==> config.mk <==
export PLATFORM = ihp-sg13g2
export DESIGN_NAME = shiftreg_univ
export DESIGN_NICKNAME = d
export VERILOG_FILES = /design/src/rtl/shiftreg_pkg.sv /design/src/rtl/shiftreg_step.sv /design/src/rtl/shiftreg_univ.sv
export SDC_FILE = /design/constraint.sdc
export NUM_CORES = 1
export LEC_CHECK = 0
export ABC_AREA = 1
export BUFFER_PORTS_ARGS = -buffer_cell sg13g2_buf_2
export CORE_MARGIN = 24
export CORE_UTILIZATION = 40
export DETAILED_ROUTE_END_ITERATION = 8
export HOLD_SLACK_MARGIN = 0.06
export MAX_ROUTING_LAYER = Metal4
export PLACE_DENSITY_LB_ADDON = 0.3
export SYNTH_ARGS = -nofsm -noshare
export SYNTH_HDL_FRONTEND = slang
export SYNTH_SLANG_ARGS = --single-unit
==> constraint.sdc <==
create_clock -name Clk -period 3.7 [get_ports Clk]
set_clock_uncertainty 0.15 [all_clocks]
set_input_delay 0.37 -clock Clk [delete_from_list [all_inputs] [get_ports Clk]]
set_output_delay 0.37 -clock Clk [all_outputs]
set_load 0.01 [all_outputs]
==> src/rtl/shiftreg_pkg.sv <==
// Shared constants for the universal shift register: step-mode encodings
// and burst-engine FSM states.
package shiftreg_pkg;

  localparam logic [2:0] MODE_HOLD = 3'b000;
  localparam logic [2:0] MODE_SHL  = 3'b001;
  localparam logic [2:0] MODE_SHR  = 3'b010;
  localparam logic [2:0] MODE_ROL  = 3'b011;
  localparam logic [2:0] MODE_ROR  = 3'b100;
  localparam logic [2:0] MODE_ASR  = 3'b101;

  typedef enum logic {
    ST_IDLE = 1'b0,
    ST_RUN  = 1'b1
  } state_t;

endpackage

==> src/rtl/shiftreg_step.sv <==
// Combinational single-step function of the register, shared by the manual
// Shift path and the burst engine.
module shiftreg_step
  import shiftreg_pkg::*;
#(
  parameter int SIZE = 8
) (
  input  logic [SIZE-1:0] r,
  input  logic [2:0]      mode,
  input  logic            SerInLo,
  input  logic            SerInHi,
  output logic [SIZE-1:0] r_next
);

  // Select the next register value for the requested mode
  always_comb begin
    r_next = r;
    case (mode)
      MODE_HOLD: r_next = r;
      MODE_SHL:  r_next = {r[SIZE-2:0], SerInLo};
      MODE_SHR:  r_next = {SerInHi, r[SIZE-1:1]};
      MODE_ROL:  r_next = {r[SIZE-2:0], r[SIZE-1]};
      MODE_ROR:  r_next = {r[0], r[SIZE-1:1]};
      MODE_ASR:  r_next = {r[SIZE-1], r[SIZE-1:1]};
      default:   r_next = r;
    endcase
  end

endmodule

==> src/rtl/shiftreg_univ.sv <==
// Universal shift register with parallel load, manual single steps and an
// autonomous N-step burst engine reporting completion with a Done pulse.
module shiftreg_univ
  import shiftreg_pkg::*;
#(
  parameter int SIZE  = 8,
  parameter int CNT_W = 4
) (
  input  logic             Clk,
  input  logic             Rst,
  input  logic             Load,
  input  logic [SIZE-1:0]  DataIn,
  input  logic             Shift,
  input  logic             Start,
  input  logic [CNT_W-1:0] Len,
  input  logic [2:0]       Mode,
  input  logic             SerInLo,
  input  logic             SerInHi,
  output logic             SerOutHi,
  output logic             SerOutLo,
  output logic [SIZE-1:0]  DataOut,
  output logic             Busy,
  output logic             Done
);

  logic [SIZE-1:0]  data_r;
  logic [CNT_W-1:0] cnt_r;
  logic [2:0]       mode_r;
  state_t           state_r;
  logic             done_r;
  logic [2:0]       step_mode;
  logic [SIZE-1:0]  step_next;

  // A running burst uses the mode latched at Start, never the live input
  always_comb begin
    if (state_r == ST_RUN) begin
      step_mode = mode_r;
    end else begin
      step_mode = Mode;
    end
  end

  shiftreg_step #(.SIZE(SIZE)) u_step (
    .r       (data_r),
    .mode    (step_mode),
    .SerInLo (SerInLo),
    .SerInHi (SerInHi),
    .r_next  (step_next)
  );

  // Register, burst counter and FSM; Load overrides and aborts any burst
  always_ff @(posedge Clk) begin
    if (Rst) begin
      data_r  <= '0;
      cnt_r   <= '0;
      mode_r  <= MODE_HOLD;
      state_r <= ST_IDLE;
      done_r  <= 1'b0;
    end else begin
      done_r <= 1'b0;
      if (Load) begin
        data_r  <= DataIn;
        cnt_r   <= '0;
        state_r <= ST_IDLE;
      end else begin
        case (state_r)
          ST_IDLE: begin
            if (Start) begin
              if (Len != '0) begin
                mode_r  <= Mode;
                cnt_r   <= Len;
                state_r <= ST_RUN;
              end else begin
                done_r <= 1'b1;
              end
            end else if (Shift) begin
              data_r <= step_next;
            end else begin
              data_r <= data_r;
            end
          end
          ST_RUN: begin
            data_r <= step_next;
            cnt_r  <= cnt_r - CNT_W'(1);
            if (cnt_r == CNT_W'(1)) begin
              state_r <= ST_IDLE;
              done_r  <= 1'b1;
            end else begin
              state_r <= ST_RUN;
            end
          end
          default: begin
            cnt_r   <= '0;
            state_r <= ST_IDLE;
          end
        endcase
      end
    end
  end

  assign DataOut  = data_r;
  assign SerOutHi = data_r[SIZE-1];
  assign SerOutLo = data_r[0];
  assign Busy     = (state_r == ST_RUN);
  assign Done     = done_r;

endmodule

## Word-level counts from Yosys, hierarchy flattened

Cells that the tools add are included.

| storage, ports and cells | value |
|---|---|
| input bits | 22 |
| output and inout bits | 12 |
| register bits | 17 |

| cells by class | value |
|---|---|
| reductions and logical operators | 5 |
| bitwise gates (word level) | 2 |
| mux-type cells | 17 |
| equality and inequality tests | 10 |
| $add $sub $neg | 1 |

Operators with widths:

| kind | number |
|---|---|
| one-hot mux 8 bit (5 select lines) | 1 |
| 2-to-1 mux 8 bit | 3 |
| one-hot mux 8 bit (2 select lines) | 1 |
| 2-to-1 mux 4 bit | 2 |
| one-hot mux 4 bit (2 select lines) | 1 |
| == test 3 x 2 -> 1 bit (second input constant) | 2 |
| == test 3 bit (second input constant) | 2 |
| 2-to-1 mux 1 bit | 6 |
| != test 3 bit (second input constant) | 2 |
| == test 4 x 1 -> 1 bit (second input constant) | 1 |
| != test 2 bit (second input constant) | 2 |
| one-hot mux 1 bit (2 select lines) | 2 |
| AND reduction 2 bit | 2 |
| AND reduction 4 bit | 1 |
| nonzero test 4 bit | 1 |
| subtractor 4 x 1 -> 4 bit (second input constant) | 1 |
| == test 3 x 1 -> 1 bit (second input constant) | 1 |
| 2-to-1 mux 3 bit | 1 |
| inverter 1 bit | 2 |
| OR reduction 2 bit | 1 |

## Depth between registers and ports, before layout

Gate-level depths: netlist of the first run.

| depth | value |
|---|---|
| depth after elaboration | 7 |
| depth in mapped cells | 13 |

## Cells and area by module

From an unflattened synthesis of the first run, not the netlist that was laid out.

| second synthesis, totals | value |
|---|---|
| cells, all modules | 168 |
| area total of the unflattened synthesis | 2200.9 µm² |

Modules (own cells, without submodules):

| module | seq. area each (µm²) | instances | cells an instance | area an instance (µm²) |
|---|---|---|---|---|
| shiftreg_univ | 832.8 | 1 | 118 | 1760.0 |
| shiftreg_step | 0.0 | 1 | 50 | 440.9 |

## Worst setup path after synthesis of the first run

Ideal clock, no wire load.

| path | value |
|---|---|
| path kind | input to register |
| start point | input Mode[1] |
| end point | register data_r[3], in the netlist DataOut[3] |
| setup time | 0.119 ns |
| stages | 12 |
| setup slack | 2.421 ns |
| required time | 3.431 ns |
| arrival | 1.010 ns |
| cells stage by stage | inv_1 > nand2_2 > nand2_2 > nor2_2 > nand2_2 > nand2_2 > buf_8 > nand2_2 > o21ai_1 > nor2_1 > nor2_1 > nor2_1 |

| between the ends | value |
|---|---|
| longest elaborated chain between the ends | 7 |
| elaborated cells between the ends (all ways) | 11 |

RTL lines:

| what | line | source |
|---|---|---|
| from (decl) | shiftreg_univ.sv:16 | `input logic [2:0] Mode,` |
| 2-to-1 mux 3 bit * | shiftreg_univ.sv:36 | `if (state_r == ST_RUN) begin` |
| == test 3 bit, or another cell as far along | shiftreg_step.sv:18 | `case (mode)` |
| one-hot mux 8 bit (5 select lines) * | shiftreg_step.sv:18 |  |
| 2-to-1 mux 8 bit | shiftreg_univ.sv:76 | `end else if (Shift) begin` |
| 2-to-1 mux 8 bit | shiftreg_univ.sv:68 | `if (Start) begin` |
| one-hot mux 8 bit (2 select lines) * | shiftreg_univ.sv:66 | `case (state_r)` |
| 2-to-1 mux 8 bit * | shiftreg_univ.sv:61 | `if (Load) begin` |
| to (signal assigned) | shiftreg_univ.sv:62 | `data_r <= DataIn;` |
| to (signal assigned) | shiftreg_univ.sv:77 | `data_r <= step_next;` |
| to (signal assigned) | shiftreg_univ.sv:79 | `data_r <= data_r;` |
| to (decl) | shiftreg_univ.sv:26 | `logic [SIZE-1:0] data_r;` |

Every way passes the cells marked *; elsewhere a longest branch is shown, timed or not. The select of a mux whose other input is x is not followed.
A chain may end at the register's enable or synchronous reset.

## Worst setup path after layout of the first run

| path | value |
|---|---|
| start point | register state_r, in the netlist Busy |
| end point | register data_r[5], in the netlist DataOut[5] |

| between the ends | value |
|---|---|
| longest elaborated chain between the ends | 7 |
| elaborated cells between the ends (all ways) | 15 |

RTL lines:

| what | line | source |
|---|---|---|
| from (decl) | shiftreg_univ.sv:29 | `state_t state_r;` |
| from (signal assigned) | shiftreg_univ.sv:57 | `state_r <= ST_IDLE;` |
| from (signal assigned) | shiftreg_univ.sv:64 | `state_r <= ST_IDLE;` |
| from (signal assigned) | shiftreg_univ.sv:72 | `state_r <= ST_RUN;` |
| 2-to-1 mux 3 bit | shiftreg_univ.sv:36 |  |
| == test 3 bit, or another cell as far along | shiftreg_step.sv:18 |  |
| one-hot mux 8 bit (5 select lines) | shiftreg_step.sv:18 |  |
| 2-to-1 mux 8 bit | shiftreg_univ.sv:76 |  |
| 2-to-1 mux 8 bit | shiftreg_univ.sv:68 |  |
| one-hot mux 8 bit (2 select lines) | shiftreg_univ.sv:66 |  |
| 2-to-1 mux 8 bit | shiftreg_univ.sv:61 |  |

Several ways; a longest one is shown, not always the timed one. The select of a mux whose other input is x is not followed.

==> metrics.txt, run 1 <==
via count around 1200; number of port buffers 33; Post-CTS Setup Inserts 0; Fillers around 320; critical path type reg2reg; VDD IR-drop max 3.01 mV; synth warn 1; worst-case clock buffer depth 2; Post-Synthesis Cells ~170; Slew HR 0.905; worst path required time about 3600 ps; vias in the first global route between 1000 and 1500; Crit path max-delay family simple AND/OR/NAND/NOR gates; H-tree Lvls 2; crit-path cells buf_1 > inv_8 > nand2_2 > nand2_2 > nor2_2 > nand2_2 > nand2_2 > buf_1 > nor2_1 > a21oi_2 > nor2_1 > nor2_1 > nor2_1; Cell Rows 18; # diodes 0; Hold Buf Count CTS 0; DIE HEIGHT 122 um; final net count roughly 240; critical path's largest stage delay 220 ps; Initial DRC Count 73; Starting Density 0.437; Hold Slack 147 ps; Static Leak between 150 and 200 nW; setup TNS 0 ps; final setup vio count 0; Mapped Area between 2000 and 2500 um2; Final Power roughly 0.45 mW; worst-skew pair later-pin latency roughly 190 ps; critical path's slowest cell buf_1; Area growth syn-to-layout 18.0%; Post-synth top flop dfrbpq_1; Tapcells 0; Clock Sinks 17; Worst setup EP type flop; drt drc 0; crit share post-route 0.445; Num CTS Buffers 5; max_cap viols 0; hold crit path type reg2reg; initial antenna violation count 0; post_cts resized 0; share of the synthesized area in the top cell type 0.379; clock network power share 0.213; startpoint types flop; Avg Inst Size Synth 13.1 um2; minimum clock period 1650 ps; per-cell routed wire length ~19 um; top cells by area, synth dfrbpq_1, nand2_1, nor2_1, a21oi_1, nand2_2; Seq pwr share 0.608; pin count of the biggest net entering global routing 9; CP Buf/Inv Count 3; Cell variety after synth 23; share of cells above drive strength 1 0.260; # IOs 34; internal cell power between 0.3 and 0.4 mW; worst-margin pin slew approximately 240 ps; Psw 0.100 mW; power per cell area ~170 nW/um2; CTS root buf buf_4; Synth top cells by count nand2_1, nor2_1, dfrbpq_1, inv_1, a21oi_1; RSZ-0062 raised after global routing no; Combinational Power Share 0.179; die area 14900 um2; Yosys top cell by area dfrbpq_1; Seq/Total Area, Yosys 0.379; Via density approximately 5.2; Post-DP HPWL about 3500 um; flops & latches, synth 17; total wire length 4300 um; Max Clk Rate approximately 0.61 GHz; Final ANT Viol Nets 0; Hold Vio Cnt, Final 0; CP Max Fanout 8; global-route usage over all layers 0.0597; Die X between 100 and 150 um; CTS tree built; routability cong. between 0.6 and 0.7; total global routing overflow 0; Core Area about 5000 um2; DR pass1 iterations 4; sw frac 0.222; status complete, no violations; crit path DAT ~1600 ps; first-pass GRT wire length between 6000 and 7000 um; clk slew on worst S/H paths 40 ps; Max Transition Viols Final 0; top-count cell post-synth nand2_1; max-fanout violation count 0
-- logic make-up after synthesis --
kind of cell | Yosys count | share of synthesized area
AOI/OAI and AO/OA | 32 | 0.140
DFF | 17 | 0.379
other | 1 | 0.00331
buffers and inverters | 27 | 0.123
and+or+nand+nor | 91 | 0.354
-- metal layers --
metal / vias to the layer above / track usage / wire length (um)
Metal3: 14 / 0.0751 / 2080
Metal1: 644 / - / -
Metal2: 494 / 0.0994 / 2140
Metal5: - / - / 0
Metal4: 0 / 0 / 72
-- flip-flops by register name, summed over array words and instances (netlist names) --
signal   count
DataOut      8
cnt_r        4
mode_r       3
Busy         1
Done         1
-- cell usage in the layout (no fill, tap or decap), drive strengths merged --
master	count
nand2	38
nand3b	4
dfrbpq	17
a21oi	18
o21ai	13
nand4	1
a22oi	1
buf	44
inv	22
tiehi	17
nand3	13
nor3	3
nor2	28
nand2b	3
nor2b	1
-- worst register-to-register path: stages, from the launching register on --
cell and delay [ps]:
dfrbpq_1 180, buf_1 220, inv_8 70, nand2_2 40
nand2_2 70, nor2_2 120, nand2_2 110, nand2_2 80
buf_1 220, nor2_1 80, a21oi_2 70, nor2_1 40
nor2_1 60, nor2_1 40
-- metrics by stage --
stage	instances	setup slack, ps	cell area (um2)	utilization
final	223	2050	2590	0.515
after global routing	223	1900	2590	0.515
after CTS	223	2060	2590	0.515
after detailed placement	215	2070	2500	0.497
after global placement	215	2050	2500	0.497
after floorplan	184	2420	2310	-
-- path summary, 6_finish.rpt --
check	start	to	slack (ps)	depth (start not counted)
setup / recovery	Busy	DataOut[5]	2050	13
hold reg to reg	mode_r[2]	mode_r[2]	150	2
hold / removal	mode_r[2]	mode_r[2]	150	2
setup reg to reg	Busy	DataOut[5]	2050	13
-- power by group through the flow --
stage / clock [mW] / combinational (mW) / sequential (mW)
floorplan: 0 / 0.0591 / 0.277
global placement: 0 / 0.0804 / 0.277
detailed placement: 0 / 0.0809 / 0.277
CTS: 0.0996 / 0.0813 / 0.274
global route: 0.108 / 0.0920 / 0.276
finish: 0.0961 / 0.0810 / 0.274
-- area by class of cell --
class                   count  area [um2]  area share
flip-flops and latches     17         833       0.321
tie cells                  17         123      0.0476
repair buffers             39         343       0.132
inverters                  19         118      0.0455
clock inverters             3        16.3     0.00630
clock buffers               5        72.6      0.0280
multi-input cells         123        1090       0.419
No activity file was read; power rests on OpenSTA's default activity.
==> run 2, diff against run 1 <==
--- a/config.mk
+++ b/config.mk
@@ -5,7 +5,7 @@
 export SDC_FILE = /design/constraint.sdc
 export NUM_CORES = 1
 export LEC_CHECK = 0
-export ABC_AREA = 1
+export ABC_AREA = 0
 export BUFFER_PORTS_ARGS = -buffer_cell sg13g2_buf_2
 export CORE_MARGIN = 24
 export CORE_UTILIZATION = 40
==> constraint.sdc (replaced) <==
create_clock -name Clk -period 1.6 [get_ports Clk]
set_clock_uncertainty 0.15 [all_clocks]
set_input_delay 0.16 -clock Clk [delete_from_list [all_inputs] [get_ports Clk]]
set_output_delay 0.16 -clock Clk [all_outputs]
set_load 0.01 [all_outputs]
==> metrics.txt, run 2 <==
setup TNS 0 ps (unchanged); crit path DAT 1310 ps (-260 ps); Final Cell Area 2800 um2 (+7.9%); reg2reg setup slack 220 ps (-1830 ps); worst reg2reg path depth 6 (-7); Cell Rows 18 (unchanged); CTS tree built; Metal3 wire len 2130 um (+2.6%); Area growth syn-to-layout 28.6%; # diodes 0 (unchanged); max_cap viols 0 (unchanged); vias in the first global route 1223 (+0.74%); flops & latches, synth 17 (unchanged); drt drc 0 (unchanged); die area 14800 um2 (-0.61%); Worst setup EP type flop; per-cell routed wire length 23.3 um (+21%); routability cong. 0.631 (+4.7%); CP Max Fanout 7 (-1); Worst Setup EP DataOut[6]; CTS root buf buf_4; Worst Setup SP Mode[2]; DIE HEIGHT 122 um (-0.30%); pin count of the biggest net entering global routing 9 (unchanged); worst-case setup slack after placement 93.6 ps (-1970 ps); Via density 5.73 (+11%); top cells by area, synth dfrbpq_1, a21oi_1, o21ai_1, a22oi_1, mux2_1; share of cells above drive strength 1 0.229 (-0.0315); worst-margin pin slew 365 ps (+128 ps); RSZ-0062 raised after global routing no; hold crit path type in2reg; Max Clk Rate just over 0.7 GHz; number of port buffers 33 (unchanged); final setup vio count 0 (unchanged); startpoint types input pin; via count 1203 (+4.4%); max-fanout violation count 0 (unchanged); WL Metal4 104 um (+44%); Hold Vio Cnt, Final 0 (unchanged); Initial DRC Count 70 (-4.1%); fin util 0.560 (+0.0444); clk slew on worst S/H paths 40 ps (about the same); Fillers 281 (-13%); first-pass GRT wire length 7510 um (+9.6%); setup slack after layout 199 ps (-1860 ps); Num CTS Buffers 5 (unchanged); worst path required time 1510 ps (-2120 ps); Max Transition Viols Final 0 (unchanged); Slew HR 0.854 (-0.0509); most common cell after layout, fill and taps aside buf_2; Mapped Area 2170 um2 (-0.99%); post_cts resized 0 (unchanged); Cell variety after synth 30 (+30%); minimum clock period 1400 ps; Static Leak 153 nW (-3.2%); Starting Density 0.435 (-0.00150); Die X 122 um (-0.30%); number of placed cells counting well taps 188 (-13%); status complete, no violations; Seq/Total Area, Yosys 0.383 (+0.00387); Synth top cells by count a21oi_1, dfrbpq_1, o21ai_1; # IOs 34 (unchanged); DR pass1 iterations 4 (unchanged); crit share post-route 0.876; total global routing overflow 0 (unchanged); power per cell area 361 nW/um2 (+110%); Final ANT Viol Nets 0 (unchanged); Clock Sinks 17 (unchanged); total wire length 4890 um (+14%); Tapcells 0 (unchanged); Yosys top cell by area dfrbpq_1; Core Area 5000 um2 (-0.65%); top-count cell post-synth a21oi_1; commonest non-fill, non-tap cells in the layout buf_2, a21oi_1, dfrbpq_1, tiehi, o21ai_1; placed cell area 2490 um2 (-0.65%); initial antenna violation count 0 (unchanged); Post-DP HPWL 3800 um (+8.2%); RR Startpoint Busy; worst-case clock buffer depth 2 (unchanged); share of the synthesized area in the top cell type 0.383 (+0.00387); worst-skew pair later-pin latency 190 ps (about the same); reg2reg end DataOut[6]; WL Metal2 2650 um (+24%); Finished Layout Cells 210 (-5.8%); global-route usage over all layers 0.0648 (+0.00506); VDD IR-drop max 3.74 mV (+25%); critical path type in2reg; H-tree Lvls 2 (unchanged); Post-Synthesis Cells 142 (-15%); Post-synth top flop dfrbpq_1; max reg flops 8 (unchanged); final net count 231 (-5.3%); synth warn 1 (unchanged); Avg Inst Size Synth 15.3 um2 (+17%)
-- run 2: cell types whose count changed after synthesis, sizes merged, moves of 5 or more --
| cell | delta |
|---|---|
| inv | -14 |
| nor2 | -20 |
| nand2b | +7 |
| nand2 | -29 |
| nand3 | -10 |
| mux2 | +7 |
| nor2b | +5 |
| and3 | +6 |
| a22oi | +10 |
-- run 2: cell families (layout without fill, tap and decap cells) --
logic type,count (synthesis),count (layout),synth area share
buffers and inverters,11,63,0.0710
flip-flops,17,17,0.383
AND/OR/NAND/NOR,52,52,0.229
AO/OA/AOI/OAI,52,52,0.241
other,1,17,0.00334
multiplexers,7,7,0.0593
XOR/XNOR,2,2,0.0134
-- run 2: how the worst min path moves through the flow --
| stage | startpoint | end | cells after the start |
|---|---|---|---|
| detailed placement | Rst | mode_r[0] | 2 |
| floorplan | Rst | mode_r[0] | 1 |
| global route | SerInLo | DataOut[0] | 3 |
| CTS | Len[3] | cnt_r[3] | 3 |
| global placement | cnt_r[3] | cnt_r[3] | 2 |
| finish | Len[3] | cnt_r[3] | 3 |
-- run 2: stage by stage --
step / total power, mW / hold slack (ps)
after floorplan: 0.721 / 62.7
after global placement: 0.765 / 166
after detailed placement: 0.768 / 172
after CTS: 1.02 / 60.8
after global routing: 1.06 / 89.1
final: 1.01 / 69.7
-- run 2: power by group --
group	total, mW	internal, mW	switching [mW]
Sequential	0.619	0.601	0.0175
Clock	0.227	0.120	0.107
Combinational	0.165	0.0852	0.0794
Total	1.01	0.807	0.204
-- run 2: metal layers --
metal | share of wire | up-vias | GRT usage
Metal2 | 0.54 | 543 | 0.120
Metal3 | 0.44 | 18 | 0.0722
Metal4 | 0.021 | 0 | 0.000323
Metal5 | 0 | - | -
Metal1 | - | 642 | -
-- run 2: layout make-up --
type / instances / area, um2 / area share
clock inverter: 3 / 16.3 / 0.00584
multi-input combinational: 113 / 1180 / 0.422
inverter: 5 / 27.2 / 0.00973
sequential: 17 / 833 / 0.298
timing repair buffer: 50 / 544 / 0.195
tie: 17 / 123 / 0.0441
clock buffer: 5 / 72.6 / 0.0260
-- run 2: what timing repair did --
item,in CTS,in global routing
setup buffers,0,1
setup endpoints to repair,0,7
hold buffers,13,0
endpoints found under the hold margin,12,0
-- run 2: critical path, stage by stage --
cell and delay, ps:
dlygate4sd3_1 340, buf_2 110, nand2b_1 70, o21ai_1 190, a22oi_1 120, nand2b_2 190
o21ai_1 130
==> run 3, diff against run 2 <==
--- a/config.mk
+++ b/config.mk
@@ -7,7 +7,7 @@
 export LEC_CHECK = 0
 export ABC_AREA = 0
 export BUFFER_PORTS_ARGS = -buffer_cell sg13g2_buf_2
-export CORE_MARGIN = 24
+export CORE_MARGIN = 20
 export CORE_UTILIZATION = 40
 export DETAILED_ROUTE_END_ITERATION = 8
 export HOLD_SLACK_MARGIN = 0.06
==> constraint.sdc (replaced) <==
create_clock -name Clk -period 1.2 [get_ports Clk]
set_clock_uncertainty 0.15 [all_clocks]
set_input_delay 0.12 -clock Clk [delete_from_list [all_inputs] [get_ports Clk]]
set_output_delay 0.12 -clock Clk [all_outputs]
set_load 0.01 [all_outputs]
==> metrics.txt, run 3 (synthesis gave the netlist of run 2 again) <==
Tapcells 0 (unchanged); crit share post-route 1.05; hold crit path type in2reg; startpoint types flop; total global routing overflow 0 (unchanged); WL Metal2 2970 um (+12%); minimum clock period 1260 ps; crit path DAT 1180 ps (-130 ps); Worst setup EP type flop; share of cells above drive strength 1 0.253 (+0.0246); H-tree Lvls 2 (unchanged); Hold Vio Cnt, Final 0 (unchanged); commonest non-fill, non-tap cells in the layout buf_2, buf_1, dlygate4sd3_1; Initial DRC Count 81 (+16%); sw frac 0.206 (+0.00397); placed cell area 2650 um2 (+6.6%); status finished, violations left; Via density 5.45 (-4.8%); # IOs 34 (unchanged); Post-DP HPWL 3790 um (-0.34%); CTS tree built; Psw 0.286 mW (+41%); number of port buffers 33 (unchanged); max_cap viols 0 (unchanged); max-fanout violation count 0 (unchanged); Core Area 5000 um2 (unchanged); fin util 0.620 (+0.0603); DR pass1 iterations 4 (unchanged); first-pass GRT wire length 7910 um (+5.3%); vias in the first global route 1266 (+3.5%); worst-skew pair later-pin latency 190 ps (about the same); routability cong. 0.626 (-0.79%); Seq pwr share 0.593 (-0.019); Clock Sinks 17 (unchanged); critical path type reg2reg; Metal3 wire len 2090 um (-2.1%); reg2reg setup slack -60 ps (-280 ps); internal cell power 1.11 mW (+37%); Finished Layout Cells 237 (+13%); Static Leak 134 nW (-13%); clk slew on worst S/H paths 50 ps (about the same); CTS root buf buf_4; Starting Density 0.435 (unchanged); Die X 114 um (-6.6%); setup slack after layout -59.4 ps (-258 ps); global-route usage over all layers 0.0784 (+0.0136); DIE HEIGHT 114 um (-6.6%); Cell Rows 18 (unchanged); Max Transition Viols Final 0 (unchanged); pin count of the biggest net entering global routing 8 (-1); VDD IR-drop max 5.28 mV (+41%); final setup vio count 7 (+7); per-cell routed wire length 21.7 um (-6.8%); Combinational Power Share 0.188 (+0.025); most common cell after layout, fill and taps aside buf_2; max reg flops 8 (unchanged); CP Max Fanout 7 (unchanged); die area 12900 um2 (-13%); final net count 258 (+12%); setup TNS -180 ps (-180 ps); WL Metal4 94 um (-9.6%); number of placed cells counting well taps 207 (+10%); Slew HR 0.918 (+0.0640); total wire length 5150 um (+5.2%); worst path required time 1120 ps (-390 ps); worst-margin pin slew 205 ps (-160 ps); Num CTS Buffers 5 (unchanged); failing checks setup timing; RSZ-0062 raised after global routing yes; Hold Slack 65.5 ps (-4.15 ps); Final ANT Viol Nets 0 (unchanged); power per cell area 450 nW/um2 (+24%); Final Cell Area 3100 um2 (+11%); initial antenna violation count 0 (unchanged); clock network power share 0.219 (-0.006); Max Clk Rate about 0.79 GHz; Area growth syn-to-layout 42.5%; via count 1292 (+7.4%); worst-case clock buffer depth 2 (unchanged); # diodes 0 (unchanged); drt drc 0 (unchanged)
run 3: changes by cell type in the layout (fill, tap and decap cells not counted), sizes merged:
cell and delta:
dlygate4sd3 +5, buf +22
run 3: final cells by class:
type / count / area [um2]
clock inverter: 3 / 16.3
clock buffer: 5 / 72.6
inverter: 5 / 29.0
timing repair buffer: 77 / 815
fill: 289 / 1900
sequential: 17 / 836
multi-input combinational: 113 / 1200
tie: 17 / 123
run 3: worst paths after layout:
check | cells after the start | to | from
setup reg to reg | 9 | DataOut[2] | Busy
setup / recovery | 9 | DataOut[2] | Busy
hold reg to reg | 2 | cnt_r[3] | cnt_r[3]
hold / removal | 3 | DataOut[7] | Rst
run 3: stage by stage:
step	total power, mW	setup slack [ps]
after floorplan	0.962	37.3
after global placement	1.04	1.08
after detailed placement	1.05	-45.7
after CTS	1.39	-16.5
after global routing	1.45	-116
final	1.39	-59.4
run 3: power by group through the flow:
stage / Clock (mW) / Combinational [mW] / Sequential [mW]
floorplan: 0 / 0.131 / 0.831
global placement: 0 / 0.208 / 0.831
detailed placement: 0 / 0.213 / 0.832
CTS: 0.316 / 0.252 / 0.824
global route: 0.343 / 0.283 / 0.829
finish: 0.305 / 0.261 / 0.826
run 3: timing repair:
action	4_1_cts	5_1_grt
setup endpoints to repair	8	9
hold buffers	18	0
resized for setup	6	4
pin swaps	4	5
hold endpoints to repair	14	0
setup buffers	1	3
cloned	0	0
run 3: worst max-delay path, cell delays in order (launching register included):
cell and delay, ps:
dfrbpq_2 210, buf_2 110, nor2b_2 40, buf_1 70, a22oi_1 90, buf_2 130, nand2_2 110, buf_1 90
a21oi_1 80, o21ai_1 60
run 3: per-layer routing:
layer / track usage / share of wire / up-vias
Metal5: - / 0 / -
Metal4: 0 / 0.018 / 0
Metal3: 0.0815 / 0.41 / 20
Metal2: 0.153 / 0.58 / 572
Metal1: - / - / 700
